<file path="src/rtl/mem_arbiter_pkg.sv">
// Shared types for the core-to-RAM arbiter: FSM state, grant record, sizing constants.
// Combinational picker and registered FSM both import this.
package mem_arbiter_pkg;

  localparam int ARB_NCORES  = 2;
  localparam int ARB_TIMEOUT = 64;
  localparam int ARB_CNT_W   = $clog2(ARB_TIMEOUT);
  localparam int CORE_W      = (ARB_NCORES > 1) ? $clog2(ARB_NCORES) : 1;

  typedef logic [CORE_W-1:0] core_t;

  typedef enum logic {ARB_IDLE, ARB_BUSY} arb_state_t;

  typedef struct packed {
    core_t idx;
    logic  isI;
  } arb_grant_t;

  function automatic core_t next_core(core_t c);
    return (int'(c) == ARB_NCORES - 1) ? '0 : c + 1'b1;
  endfunction

endpackage

</file>
<file path="src/rtl/mem_arbiter_if.sv">
// Requester and RAM side signals of the arbiter; arb is the arbiter view, tb the surrounding logic.
// Requests are held stable until the matching wait bit falls.
interface mem_arbiter_if
  import mem_arbiter_pkg::*;
#(
  parameter int NCORES = ARB_NCORES
);

  logic [NCORES-1:0]       iREN;
  logic [NCORES-1:0][31:0] iaddr;
  logic [NCORES-1:0]       iwait;
  logic [31:0]             iload;
  logic [NCORES-1:0]       dREN;
  logic [NCORES-1:0]       dWEN;
  logic [NCORES-1:0][31:0] daddr;
  logic [NCORES-1:0][31:0] dstore;
  logic [NCORES-1:0]       dwait;
  logic [31:0]             dload;
  logic                    ramREN;
  logic                    ramWEN;
  logic [31:0]             ramaddr;
  logic [31:0]             ramstore;
  logic [31:0]             ramload;
  logic                    ramready;
  logic                    err;

  modport arb (
    input  iREN, iaddr, dREN, dWEN, daddr, dstore, ramload, ramready,
    output iwait, iload, dwait, dload, ramREN, ramWEN, ramaddr, ramstore, err
  );

  modport tb (
    output iREN, iaddr, dREN, dWEN, daddr, dstore, ramload, ramready,
    input  iwait, iload, dwait, dload, ramREN, ramWEN, ramaddr, ramstore, err
  );

endinterface

</file>
<file path="src/rtl/mem_arbiter_rr_picker.sv">
// Combinational winner search: cores from rr upward (wrapping), data before instruction within a core.
// Zero latency; no backpressure of its own.
module mem_arbiter_rr_picker
  import mem_arbiter_pkg::*;
#(
  parameter int NCORES = ARB_NCORES
) (
  input  logic [NCORES-1:0][1:0] req,   // [c][0] = data, [c][1] = instruction
  input  core_t                  rr,
  output logic                   valid,
  output arb_grant_t             grant
);

  always_comb begin
    core_t c;
    c     = '0;
    valid = 1'b0;
    grant = '0;
    for (int i = 0; i < NCORES; i++) begin
      c = core_t'((int'(rr) + i) % NCORES);
      if (!valid) begin
        if (req[c][0]) begin
          valid     = 1'b1;
          grant.idx = c;
          grant.isI = 1'b0;
        end else if (req[c][1]) begin
          valid     = 1'b1;
          grant.idx = c;
          grant.isI = 1'b1;
        end
      end
    end
  end

endmodule

</file>
<file path="src/rtl/mem_arbiter.sv">
// Shares one single-ported RAM among the I/D ports of NCORES cores, one access at a time, round-robin.
// Strobe one cycle after grant; wait held until ramready; watchdog aborts after TIMEOUT busy cycles.
module mem_arbiter
  import mem_arbiter_pkg::*;
#(
  parameter int NCORES  = ARB_NCORES,
  parameter int TIMEOUT = ARB_TIMEOUT
) (
  input  logic       clk,
  input  logic       rst,
  mem_arbiter_if.arb bus
);

  localparam int CNT_W = $clog2(TIMEOUT);

  arb_state_t              state;
  arb_grant_t              grant;
  core_t                   rr;
  logic                    op_wr;
  logic [CNT_W-1:0]        cnt;
  logic [NCORES-1:0][1:0]  req;
  logic                    pick_vld;
  arb_grant_t              pick;
  logic                    pick_wr;
  logic [31:0]             pick_addr;
  logic [31:0]             pick_store;
  logic                    done;
  logic                    timeout;

  for (genvar c = 0; c < NCORES; c++) begin : g_req
    assign req[c] = {bus.iREN[c], bus.dREN[c] | bus.dWEN[c]};
  end

  mem_arbiter_rr_picker #(.NCORES(NCORES)) u_picker (
    .req   (req),
    .rr    (rr),
    .valid (pick_vld),
    .grant (pick)
  );

  assign pick_wr    = !pick.isI && bus.dWEN[pick.idx];
  assign pick_addr  = pick.isI ? bus.iaddr[pick.idx] : bus.daddr[pick.idx];
  assign pick_store = pick.isI ? 32'h0 : bus.dstore[pick.idx];

  assign done    = (state == ARB_BUSY) && bus.ramready;
  assign timeout = (state == ARB_BUSY) && !bus.ramready && (cnt == CNT_W'(TIMEOUT - 1));
  assign bus.err = timeout;

  // Load data is only forwarded if the requester still wants it; a withdrawn request drops the result.
  always_comb begin
    bus.iwait = bus.iREN;
    bus.dwait = bus.dREN | bus.dWEN;
    bus.iload = '0;
    bus.dload = '0;
    if (done) begin
      if (grant.isI) begin
        bus.iwait[grant.idx] = 1'b0;
        if (bus.iREN[grant.idx]) bus.iload = bus.ramload;
      end else begin
        bus.dwait[grant.idx] = 1'b0;
        if (!op_wr && bus.dREN[grant.idx]) bus.dload = bus.ramload;
      end
    end
  end

  always_ff @(posedge clk or posedge rst) begin
    if (rst) begin
      state        <= ARB_IDLE;
      rr           <= '0;
      grant        <= '0;
      op_wr        <= 1'b0;
      cnt          <= '0;
      bus.ramREN   <= 1'b0;
      bus.ramWEN   <= 1'b0;
      bus.ramaddr  <= '0;
      bus.ramstore <= '0;
    end else begin
      case (state)
        ARB_IDLE: begin
          cnt <= '0;
          if (pick_vld) begin
            grant        <= pick;
            op_wr        <= pick_wr;
            bus.ramREN   <= !pick_wr;
            bus.ramWEN   <= pick_wr;
            bus.ramaddr  <= pick_addr;
            bus.ramstore <= pick_store;
            state        <= ARB_BUSY;
          end
        end
        ARB_BUSY: begin
          if (bus.ramready || timeout) begin
            // On abort rr is left alone so the same requester is retried first.
            state        <= ARB_IDLE;
            cnt          <= '0;
            bus.ramREN   <= 1'b0;
            bus.ramWEN   <= 1'b0;
            bus.ramaddr  <= '0;
            bus.ramstore <= '0;
            if (bus.ramready) rr <= next_core(grant.idx);
          end else begin
            cnt <= cnt + 1'b1;
          end
        end
      endcase
    end
  end

endmodule
</file>
<file path="src/flat_wrapper.sv">
// flat-port wrapper written by rule: the top's interface ports become plain ports
module mem_arbiter_flat import mem_arbiter_pkg::*;
#(
  parameter int NCORES  = ARB_NCORES,
  parameter int TIMEOUT = ARB_TIMEOUT
)
  (clk, rst, bus_iREN, bus_iaddr, bus_dREN, bus_dWEN, bus_daddr, bus_dstore, bus_ramload, bus_ramready, bus_iwait, bus_iload, bus_dwait, bus_dload, bus_ramREN, bus_ramWEN, bus_ramaddr, bus_ramstore, bus_err);
  mem_arbiter_if #(.NCORES(NCORES)) bus_i ();
  input  logic clk;
  input  logic rst;
  input wire logic [$bits(bus_i.iREN)-1:0] bus_iREN;
  input wire logic [$bits(bus_i.iaddr)-1:0] bus_iaddr;
  input wire logic [$bits(bus_i.dREN)-1:0] bus_dREN;
  input wire logic [$bits(bus_i.dWEN)-1:0] bus_dWEN;
  input wire logic [$bits(bus_i.daddr)-1:0] bus_daddr;
  input wire logic [$bits(bus_i.dstore)-1:0] bus_dstore;
  input wire logic [$bits(bus_i.ramload)-1:0] bus_ramload;
  input wire logic [$bits(bus_i.ramready)-1:0] bus_ramready;
  output wire logic [$bits(bus_i.iwait)-1:0] bus_iwait;
  output wire logic [$bits(bus_i.iload)-1:0] bus_iload;
  output wire logic [$bits(bus_i.dwait)-1:0] bus_dwait;
  output wire logic [$bits(bus_i.dload)-1:0] bus_dload;
  output wire logic [$bits(bus_i.ramREN)-1:0] bus_ramREN;
  output wire logic [$bits(bus_i.ramWEN)-1:0] bus_ramWEN;
  output wire logic [$bits(bus_i.ramaddr)-1:0] bus_ramaddr;
  output wire logic [$bits(bus_i.ramstore)-1:0] bus_ramstore;
  output wire logic [$bits(bus_i.err)-1:0] bus_err;
  assign bus_i.iREN = bus_iREN;
  assign bus_i.iaddr = bus_iaddr;
  assign bus_i.dREN = bus_dREN;
  assign bus_i.dWEN = bus_dWEN;
  assign bus_i.daddr = bus_daddr;
  assign bus_i.dstore = bus_dstore;
  assign bus_i.ramload = bus_ramload;
  assign bus_i.ramready = bus_ramready;
  assign bus_iwait = bus_i.iwait;
  assign bus_iload = bus_i.iload;
  assign bus_dwait = bus_i.dwait;
  assign bus_dload = bus_i.dload;
  assign bus_ramREN = bus_i.ramREN;
  assign bus_ramWEN = bus_i.ramWEN;
  assign bus_ramaddr = bus_i.ramaddr;
  assign bus_ramstore = bus_i.ramstore;
  assign bus_err = bus_i.err;
  mem_arbiter #(.NCORES(NCORES), .TIMEOUT(TIMEOUT)) u_core (.clk(clk), .rst(rst), .bus(bus_i));
endmodule
</file>
<file path="config.mk">
export PLATFORM = asap7
export DESIGN_NAME = mem_arbiter_flat
export DESIGN_NICKNAME = d
export VERILOG_FILES = /design/src/rtl/mem_arbiter_pkg.sv /design/src/rtl/mem_arbiter_if.sv /design/src/rtl/mem_arbiter_rr_picker.sv /design/src/rtl/mem_arbiter.sv /design/src/flat_wrapper.sv
export SDC_FILE = /design/constraint.sdc
export NUM_CORES = 1
export LEC_CHECK = 0
export ABC_AREA = 1
export ABC_CLOCK_PERIOD_IN_PS = 270
export BUFFER_PORTS_ARGS = -buffer_cell BUFx2_ASAP7_75t_R
export CAP_MARGIN = 5
export CORE_UTILIZATION = 45
export CORNER = BC
export CTS_BUF_LIST = BUFx8_ASAP7_75t_R
export DETAILED_ROUTE_END_ITERATION = 10
export GPL_TIMING_DRIVEN = 0
export PLACE_DENSITY_LB_ADDON = 0.12
export SLEW_MARGIN = 20
export SYNTH_ARGS = -nofsm -noshare
export SYNTH_HDL_FRONTEND = slang
export SYNTH_HIERARCHICAL = 1
export SYNTH_MINIMUM_KEEP_SIZE = 0
export SYNTH_SLANG_ARGS = --single-unit
export TNS_END_PERCENT = 1
</file>
<file path="constraint.sdc">
# times in ps, capacitances in fF
create_clock -name clk -period 270 [get_ports clk]
set_input_delay 13.5 -clock clk [delete_from_list [all_inputs] [get_ports clk]]
set_output_delay 13.5 -clock clk [all_outputs]
set_load 2 [all_outputs]
</file>
======== Word-level counts from Yosys, hierarchy flattened ========
Cells that the tools add are included.
W data, S select, Z words.
word-level totals
  output and inout bits ................... 135
  register bits after elaboration ......... 77
  memories ................................ 0
  latch bits .............................. 0
  memory bits (read-only) ................. 0
  RAM bits ................................ 0
cells by class
  bitwise gates (word level) .............. 7
  divide/modulo/power cells ............... 0
  $lt $le $gt $ge ......................... 5
  muxes and demuxes ....................... 56
  add/subtract/negate cells ............... 3
  multiply operators ...................... 0
  reductions and logical operators ........ 14
  shifts and indexed selects .............. 0
  equality and inequality tests ........... 3
operators by type and width
  kind                   count
  $mux W32               17
  $pmux W32 S2           2
  $mux W2                13
  $mux W1                18
  $pmux W6 S2            1
  $lt A1 B2 Y1 const B   4
  $add A6 B1 Y6 const B  1
  $eq A6 B6 Y1 const B   1
  $logic_and A1 B1 Y1    6
  $mux W6                1
  $pmux W1 S2            3
  $and A2 B2 Y2          2
  $logic_not A1 Y1       4
  $reduce_and A2 Y1      2
  $reduce_and A3 Y1      1
  $add A1 B1 Y1 const B  2
  $ne A2 B1 Y1 const B   1
  $ne A2 B2 Y1 const B   1
  $not A2 Y2             1
  $or A1 B1 Y1           2
  $or A2 B2 Y2           1
  $demux W1 S1           1
  $ge A1 B1 Y1 const B   1
  $logic_or A1 B1 Y1     1
  $not A1 Y1             1

======== Longest topological paths before layout ========
Gate-level depths: netlist of the first run.
  depth in word-level cells ............... 14
  gate-level depth with buffers ........... 14
  depth with buffers taken out ............ 12

======== Cells and area by module ========
The synthesis of the first run kept the hierarchy.
modules (own cells, without submodules)
  module                 area each (sq um)  seq. area each (sq um)  instances  cells each
  mem_arbiter            104.757            29.189                  1          863
  mem_arbiter_rr_picker  2.624              0.000                   1          26

======== Least setup slack after synthesis of the first run ========
Ideal clock, no wire load.
  kind .................................... register -> register
  start ................................... reg u_core.rr
  end ..................................... reg u_core/bus.ramaddr[0] (netlist name)
  arrival time ............................ 225.0 ps
  period minus slack after synthesis ...... 240.0 ps
  path slack .............................. 30.0 ps
  stages on the path, launching flop included .. 14
  setup time .............................. 15.1 ps
  path buffers ............................ 4
  path through ............................ DFFASRHQNx1 INVx1 BUFx6f INVx8 NAND2x2 NAND2x2 NAND2x2 AOI21x1 BUFx3 BUFx2 BUFx2 AOI21x1 OAI21x1 NAND2x1
RTL lines
  item                    line                source
  from (decl)             mem_arbiter.sv:18   core_t rr;
  from (signal assigned)  mem_arbiter.sv:100  if (bus.ramready) rr <= next_core(grant.idx);

==> out/metrics.cfg, run 1 <==
[outcome]
status=complete, but fails checks
violations=hold timing

[critical_path]
slowest_delay_ps=46
slowest_stage=DFFASRHQNx1
critPathRequiredTime_ps=297
worstPathCellList=INVx1 > BUFx6f > INVx8 > NAND2x1 > NAND2x1 > NAND2x1 > AOI21x1 > BUFx3 > INVx3 > NAND2x2 > BUFx4f > AOI21x1 > NAND3x1 > NAND2x1
cp_top_family=buffers and inverters
cpMostUsedCell=NAND2x1
start_kind=register
critical_path_class=register to register
cp_max_fo=10
crit_arrival_ps=291
crit_buf_inv=6
critPathCaptureType=register

[synth]
yosysTopAreaCellShare=0.272
ys.flop_type=DFFASRHQNx1
synth_area_leaders=DFFASRHQNx1 27%, OAI21x1 18%, NAND2x1 12%, AOI21x1 11%, NOR3x1 9.6%
synth_seq_area_share=0.272
synth_area_um2=107
synth_cell_types=25
yosys_warnings=34
synth_async_sr_flop_share=1.00
avgSynthCellArea_um2=0.121
syn_inst=889
synth_area_leader_cell=DFFASRHQNx1
ys_seq_elements=77

[power_and_ir_drop]
ir_worst_vdd_uv=8990
cellPowerDensity_mw_per_mm2=24100
p_leak_nw=75.5
sequentialPowerShare=0.199
clkPwrFrac=0.096
switchingPower_w=0.00191
power_w=0.00363
sw_frac_of_total=0.526
combPwrFrac=0.706
intPower_w=0.00172

[flow_run]
cap_violations=0

[clocking]
clk_latency_ps=41
htreeDepth=3
cts_buffers=9
cts_tree=done
clk_pin_slew_ps=14
cts_root_buf=BUFx8
postCtsSetupBuffers=0
clock-sinks=77
cts_max_path_buffers=2

[final_layout]
fin_nets=1670
diodes=0
layout.cells.non_filler=1554
drive_above_1_share=0.397
area_growth_pct=40.6

[global_route]
grt_max_degree=35
grt_pass1_vias=9581
gr-total-overflow=0
grt_use_total=0.122
grt_pass1_wl_um=4760

[floorplanning]
start_util=0.461
die_area_um2=304
io_pins=368
placementRows=56
coreArea_um2=233
die_height_um=17.4
die_w_um=17.4

[timing]
setup_violations=0
fmax_ghz=3.79
period_needed_ps=264
fin_skew_ps=1.98
finalCritPeriodShare=0.978
slew_headroom=0.782
hold_violations=1
worstMarginPinSlew_ps=69.8
timing.hold.ws_ps=-0.248
slew_viol_final=0
grt_setup_unrepaired=yes

[placed_design]
dp_hpwl_um=2460
io_buffers=367
placedCellCount=1446
place.gp.congestion=0.576

[routing]
wl_per_cell_um=1.96
vias=9751
antenna_left=0
routed_wl_um=3050
drc=0
drt_iter0_markers=102
vias_per_cell=6.27
drt_pass1_iterations=4

[hold_path]
hold_class=primary input to register

==> kinds of logic (layout without fill, tap and decap cells) <==
| group | count (synthesis) | in the layout | share of synthesized area |
|---|---|---|---|
| compound gates | 280 | 280 | 0.302 |
| simple gates | 271 | 271 | 0.290 |
| buf+inv | 259 | 736 | 0.134 |
| flops | 77 | 77 | 0.272 |
| other cells | 1 | 77 | 0.000407 |
| xor+xnor | 1 | 1 | 0.00149 |
==> layer usage <==
metal | routed length (um) | global-route usage | vias up
M1 | - | - | 3811
M7 | 0 | 0 | -
M4 | 349 | 0.0531 | 230
M2 | 1080 | 0.261 | 5033
M6 | 0 | 0 | 2
M5 | 235 | 0.0508 | 2
M3 | 1390 | 0.234 | 673
==> timing repair <==
action	CTS	global route
gates cloned	0	0
resized for setup	4	20
hold endpoints to repair	42	0
setup endpoints to repair	18	62
hold buffers	92	0
==> sequential cells by signal, summed over array words and instances, names as in the netlist <==
signal	cells
u_core/state	1
u_core/bus.ramaddr	32
u_core/grant	2
u_core/bus.ramREN	1
u_core/rr	1
u_core/op_wr	1
u_core/cnt	6
u_core/bus.ramstore	32
u_core/bus.ramWEN	1
==> cells in the mapped netlist, types with 4 or more instances <==
cell,count
AND2x2,5
BUFx3,31
BUFx6f,5
NOR2x1,11
AND3x1,5
NOR3x1,64
NAND3x1,32
AOI21x1,102
INVx2,4
BUFx2,33
NAND2x2,7
OA21x2,5
NAND2x1,144
AO21x1,6
DFFASRHQNx1,77
INVx1,183
OAI21x1,167
==> worst register-to-register path, stage by stage, from the launching register on <==
cell         delay (ps)
DFFASRHQNx1          46
INVx1                12
BUFx6f               18
INVx8                 8
NAND2x1              13
NAND2x1               9
NAND2x1              10
AOI21x1               8
BUFx3                22
INVx3                18
NAND2x2              17
BUFx4f               28
AOI21x1              19
NAND3x1              10
NAND2x1              11
==> power by group through the flow <==
stage | Clock [W] | Sequential (W) | Combinational, W
detailed placement | 0 | 0.000733 | 0.00251
global placement | 0 | 0.000733 | 0.00250
floorplan | 0 | 0.000727 | 0.00198
finish | 0.000347 | 0.000722 | 0.00256
CTS | 0.000349 | 0.000723 | 0.00255
global route | 0.000362 | 0.000730 | 0.00269
==> final cells by class <==
cell class | count | area (um^2)
inverter | 189 | 8.51
clock inverter | 7 | 0.816
fill | 1324 | 81.7
sequential | 77 | 29.2
tie | 77 | 3.37
clock buffer | 9 | 1.57
tap | 112 | 3.27
multi-input combinational | 552 | 63.7
buffer | 70 | 6.42
timing repair buffer | 461 | 34.1
==> metrics by stage <==
stage	util	hold slack, ps	TNS [ps]	worst slack [ps]	area [um^2]
final	0.649	-0.248	0	6.06	151
after global routing	0.649	0.551	-39.4	-2.89	151
after CTS	0.647	0.0208	0	1.13	151
after detailed placement	0.608	26.8	-9.53	-3.62	141
after global placement	0.605	38.2	-24.9	-5.32	141
after floorplan	-	25.0	0	30.0	111
==> final timing paths <==
check	from	end	slack [ps]	depth (start not counted)
hold / removal	bus_iaddr[63]	u_core/bus.ramaddr[31]	-0.2	5
max in group asynchronous	rst	u_core/bus.ramaddr[11]	203	5
hold reg to reg	u_core/rr	u_core/rr	39	1
setup / recovery	u_core/rr	u_core/bus.ramstore[0]	6	14
setup reg to reg	u_core/rr	u_core/bus.ramstore[0]	6	14
min in group asynchronous	rst	u_core/bus.ramstore[10]	6	4
==> cell usage in the layout, fill, tap and decap left out, types with 2 or more instances in the layout <==
| cell | count |
|---|---|
| AND2x2 | 5 |
| AND3x1 | 5 |
| AO21x1 | 6 |
| AOI21x1 | 102 |
| BUFx16f | 2 |
| BUFx2 | 482 |
| BUFx3 | 33 |
| BUFx4f | 5 |
| BUFx6f | 8 |
| BUFx8 | 9 |
| DFFASRHQNx1 | 77 |
| INVx1 | 183 |
| INVx2 | 2 |
| INVx3 | 7 |
| INVx5 | 2 |
| NAND2x1 | 144 |
| NAND2x2 | 7 |
| NAND3x1 | 32 |
| NOR2x1 | 11 |
| NOR3x1 | 64 |
| OA21x2 | 5 |
| OAI21x1 | 167 |
| TIEHIx1 | 77 |
No activity file was read; power rests on OpenSTA's default activity.
==> run 2, diff against run 1 <==
- CAP_MARGIN: 5 -> not set
- SYNTH_HIERARCHICAL: 1 -> not set
- SYNTH_MINIMUM_KEEP_SIZE: 0 -> not set
==> run 2 against run 1 <==
Against the previous run:
- the run now ends clean
- sequential power increased by 2%
- clock skew up 0.63 ps
- cell count increased by 6.6%
- first-iteration DRC count rose by 78%
- synthesized area shrank 10%
- flip-flop and latch count is the same
- synthesized cell count fell by 6.6%
- critical path type unchanged
==> out/metrics.cfg, run 2 <==
[floorplanning]
coreArea_um2=209
die_area_um2=277
start_util=0.462
io_pins=368
placementRows=53
die_w_um=16.6
die_height_um=16.6

[timing]
fin_skew_ps=2.61
timing.hold.ws_ps=4.92
finalCritPeriodShare=0.976
slew_viol_final=0
setup-tns-final_ps=0
fmax_ghz=3.80
period_needed_ps=263
setup_violations=0
hold_violations=0
worstMarginPinSlew_ps=82.7
slew_headroom=0.741

[routing]
drt_pass1_iterations=4
routed_wl_um=3160
drt_iter0_markers=182
antenna_left=0
wl_per_cell_um=1.91
vias_per_cell=6.13
vias=10100
drc=0

[final_layout]
layout.cells.non_filler=1656
layout_commonest_cell=BUFx2
drive_above_1_share=0.492
area_growth_pct=58.1
diodes=0
fin_nets=1778
top_regs=u_core.bus.ramaddr: 32 flops, u_core.bus.ramstore: 32 flops, u_core.cnt: 6 flops
layout_common_cells=672 x BUFx2, 142 x INVx1, 126 x OAI21x1, 94 x NAND2x1, 79 x NOR2x1

[clocking]
cts_max_path_buffers=2
clk_latency_ps=42
cts_root_buf=BUFx8
clk_pin_slew_ps=15
cts_buffers=9
cts_tree=done
htreeDepth=3
clock-sinks=77

[synth]
synth.most_common_cell=INVx1
synth_area_leaders=DFFASRHQNx1 30%, OAI21x1 15%, NAND2x1 8.5%, NOR2x1 7.2%, INVx1 6.5%
synth_area_leader_cell=DFFASRHQNx1
synthTopCellsByCount=143 x INVx1, 126 x OAI21x1, 94 x NAND2x1
yosysTopAreaCellShare=0.303
synth_seq_area_share=0.303
syn_inst=830
synth_cell_types=26
ys.flop_type=DFFASRHQNx1
synth_area_um2=96.3
ys_seq_elements=77
synth_async_sr_flop_share=1.00
yosys_warnings=1
avgSynthCellArea_um2=0.116

[flow_run]
cap_violations=0

[placed_design]
io_buffers=365
dp_hpwl_um=2300
placedCellCount=1379
place.gp.congestion=0.564

[global_route]
grt_pass1_wl_um=4900
gr-total-overflow=0
grt_use_total=0.138
grt_pass1_vias=9774
grt_max_degree=33

[critical_path]
reg2regPathDepth=9
critical_path_class=register to register
critPathRequiredTime_ps=298
crit_arrival_ps=291
cp_max_fo=10
start_kind=register
critPathCaptureType=register

[outcome]
status=complete, no violations

[power_and_ir_drop]
ir_worst_vdd_uv=7520
cellPowerDensity_mw_per_mm2=25300
p_leak_nw=82.0
power_w=0.00384

[hold_path]
hold_class=primary input to register
hold_depth=4

==> run 2: kinds of logic (layout without fill, tap and decap cells) <==
family,count (synthesis),count (layout),synth area share
AND/OR/NAND/NOR,316,316,0.310
AO/OA/AOI/OAI,229,229,0.261
buffers and inverters,207,851,0.125
flip-flops,77,77,0.303
other,1,77,0.000454
==> run 2: worst max-delay path, cell delays in order, from the launching register on <==
cell and delay [ps]:
DFFASRHQNx1 59, BUFx12f 24, AND2x2 17, NOR2x1 17, OAI21x1 14, OAI21x1 27
BUFx3 31, BUFx2 34, OAI21x1 12, OAI21x1 11
==> run 2: power by group <==
part,leakage (nW),internal [W],total [W],switching (W)
registers,8.45,0.000624,0.000734,0.000110
clock network,1.98,0.000173,0.000374,0.000200
logic,71.5,0.00113,0.00274,0.00161
==> run 2: routing by layer <==
layer	wire length [um]	track usage	vias up
M5	199	0.0561	0
M2	1060	0.291	5187
M1	-	-	3965
M6	0	0	0
M4	406	0.0544	202
M7	0	0	-
M3	1500	0.273	794
==> run 2: through the flow <==
| step | instance area (um^2) | utilization | setup WS (ps) |
|---|---|---|---|
| 2_1_floorplan | 99.6 | - | 34.5 |
| 5_1_grt | 152 | 0.730 | -0.713 |
| 3_3_place_gp | 129 | 0.620 | 6.72 |
| 3_5_place_dp | 130 | 0.623 | 3.82 |
| 6_report | 152 | 0.730 | 6.58 |
| 4_1_cts | 152 | 0.729 | 1.99 |
==> run 2: repair_timing <==
action                                 CTS  global route
resized for setup                        0             2
setup endpoints to repair                0            47
setup buffers                            0             1
hold buffers                           260             0
endpoints found under the hold margin   88             0
==> run 2: worst paths after layout <==
| path | to | start | slack, ps |
|---|---|---|---|
| worst max-delay path | u_core.bus.ramstore[23] | u_core.rr | 7 |
| max in group asynchronous | u_core.bus.ramaddr[29] | rst | 174 |
| min in group asynchronous | u_core.bus.ramstore[22] | rst | 10 |
| worst min register to register | u_core.bus.ramstore[9] | u_core.bus.ramstore[9] | 47 |
| worst min-delay path | u_core.bus.ramREN | bus_dWEN[1] | 5 |
| worst max register to register | u_core.bus.ramstore[23] | u_core.rr | 7 |
==> run 2: layout make-up <==
class | count | area, um^2
flip-flops and latches | 77 | 29.2
tie cells | 77 | 3.37
plain buffers | 61 | 5.61
fillers | 1121 | 56.4
multi-input cells | 545 | 55.0
well taps | 106 | 3.09
clock inverters | 7 | 1.59
repair buffers | 628 | 46.3
clock buffers | 9 | 1.57
inverters | 146 | 6.52
==> run 3, diff against run 2 <==
- CORE_UTILIZATION: 45 -> 30
- SYNTH_HIERARCHICAL: not set -> 1
- SYNTH_MINIMUM_KEEP_SIZE: not set -> 0
==> run 3 against run 2 <==
Against the previous run:
- sequential share of layout area is 0.097 points lower
- first-iteration DRC count is 58% lower
- hold slack worse by 3.5 ps
- cell count is 3.7% lower
- routed wire length is 5.1% higher
- global-route usage is 4.5 points lower
- clock power is 6.4% lower
- largest cell class unchanged
- non-clock buffer count is 142 lower
==> out/metrics.cfg, run 3 (synthesis results as in run 1) <==
[timing]
setup_violations=0
slew_viol_final=0
fmax_ghz=3.80
layout_setup_ws_ps=6.62
slew_headroom=0.786
fin_skew_ps=3.14
grt_setup_unrepaired=yes
worstMarginPinSlew_ps=68.6
hold_violations=0
period_needed_ps=263
finalCritPeriodShare=0.975

[placed_design]
pre_cts_ws_ps=-4.95
dp_hpwl_um=2700
place.gp.congestion=0.539
io_buffers=367

[floorplanning]
placementRows=69
start_util=0.306
die_w_um=20.9
coreArea_um2=351
die_area_um2=438
die_height_um=20.9
io_pins=368

[global_route]
gr-total-overflow=0
grt_pass1_vias=9633
grt_use_m2=0.198
grt.busiest_layer=M2
use_m3=0.179
grt_use_total=0.0922
grt_max_degree=33
grtUsagem4=0.0418
grt_pass1_wl_um=5030

[routing]
vias=9407
routed_wl_um=3320
wl_per_cell_um=2.08
drc=0
drt_iter0_markers=77
vias_per_cell=5.90
antenna_left=0
drt_pass1_iterations=3

[critical_path]
slowest_delay_ps=46
critical_path_class=register to register
critPathRequiredTime_ps=298
worstPathCellList=INVx1 > BUFx6f > INVx8 > NAND2x2 > NAND2x2 > NAND2x2 > INVx3 > NAND2x2 > NAND2x1 > INVx2 > BUFx4 > OAI21x1 > NAND2x1
cp_max_fo=10
crit_arrival_ps=291
critPathCaptureType=register
slowest_stage=DFFASRHQNx1
start_kind=register
cpMostUsedCell=NAND2x2

[power_and_ir_drop]
cellPowerDensity_mw_per_mm2=23900
power_w=0.00366
ir_worst_vdd_uv=4940
p_leak_nw=76.3

[final_layout]
top_regs=u_core/bus.ramaddr: 32 flops, u_core/bus.ramstore: 32 flops, u_core/cnt: 6 flops
diodes=0
layout_commonest_cell=BUFx2
fin_nets=1686
drive_above_1_share=0.404
fill_cells=1960
area_growth_pct=42.5
layout_common_cells=498 x BUFx2, 182 x INVx1, 167 x OAI21x1, 144 x NAND2x1, 102 x AOI21x1

[clocking]
clk_pin_slew_ps=13
clock-sinks=77
htreeDepth=3
cts_buffers=9
postCtsSetupBuffers=0
cts_tree=done
cts_max_path_buffers=2
cts_root_buf=BUFx8
clk_latency_ps=42

[hold_path]
hold_class=primary input to register

[flow_run]
cap_violations=0

[outcome]
status=complete, no violations

==> run 3: cell types whose count changed in the layout (fill, tap and decap cells not counted), moves of 26 or more <==
cell     delta
AO21x1     -45
BUFx2     -174
OAI21x1    +41
OR2x2      -26
INVx1      +40
NOR3x1     +61
NOR2x1     -68
AOI21x1    +57
AND3x1     -66
NAND2x1    +50
==> run 3: cell type report <==
class,instances,area [um^2],area share
Buffer,70,6.56,0.0429
Clock buffer,9,1.57,0.0103
Clock inverter,6,0.773,0.00505
Inverter,189,8.50,0.0556
Multi-Input combinational cell,552,63.7,0.417
Sequential cell,77,29.2,0.191
Tap cell,138,4.02,0.0263
Tie cell,77,3.37,0.0220
Timing Repair Buffer,477,35.3,0.231
==> run 3: stage by stage <==
step | TNS (ps) | hold slack, ps | instances | cell area, um^2 | util
2_1_floorplan | 0 | 25.0 | 965 | 111 | -
6_report | 0 | 1.39 | 1595 | 153 | 0.436
3_5_place_dp | -25.9 | 27.4 | 1472 | 142 | 0.405
3_3_place_gp | -66.8 | 38.5 | 1470 | 141 | 0.403
4_1_cts | -7.79 | 0.229 | 1595 | 152 | 0.434
5_1_grt | -3.34 | 0.424 | 1595 | 153 | 0.436
==> run 3: path summary, 6_finish.rpt <==
path                                     from                 endpoint  slack (ps)  cells after the start
worst max register to register      u_core/rr    u_core/bus.ramaddr[9]           7                     13
min in group asynchronous                 rst  u_core/bus.ramstore[10]           5                      4
max in group asynchronous                 rst   u_core/bus.ramaddr[24]         198                      5
worst min register to register      u_core/rr                u_core/rr          39                      1
worst min-delay path            bus_daddr[26]   u_core/bus.ramaddr[26]           1                      5
worst max-delay path                u_core/rr    u_core/bus.ramaddr[9]           7                     13
==> run 3: repair_timing <==
| item | in CTS | in global routing |
|---|---|---|
| gates resized for setup | 6 | 22 |
| endpoints found under the hold margin | 44 | 0 |
| setup endpoints to repair | 32 | 62 |
| hold buffers | 108 | 0 |
==> run 3: per-layer routing <==
metal  up-vias  routed length, um
M1        3842                  -
M5           0                209
M2        4860               1270
M3         509               1500
M4         196                345
M6           0                  0
M7           -                  0
==> run 3: power by group <==
| part | switching, W | internal (W) |
|---|---|---|
| combinational | 0.00168 | 0.000910 |
| sequential | 0.0000669 | 0.000654 |
| clock | 0.000184 | 0.000167 |
| total | 0.00193 | 0.00173 |
==> run 3: critical path, delay by kind of cell, from the launching register on <==
| family | cells | cell delay [ps] |
|---|---|---|
| AOI/OAI and AO/OA | 1 | 14 |
| buffers and inverters | 6 | 110 |
| DFF | 1 | 46 |
| and+or+nand+nor | 6 | 69 |
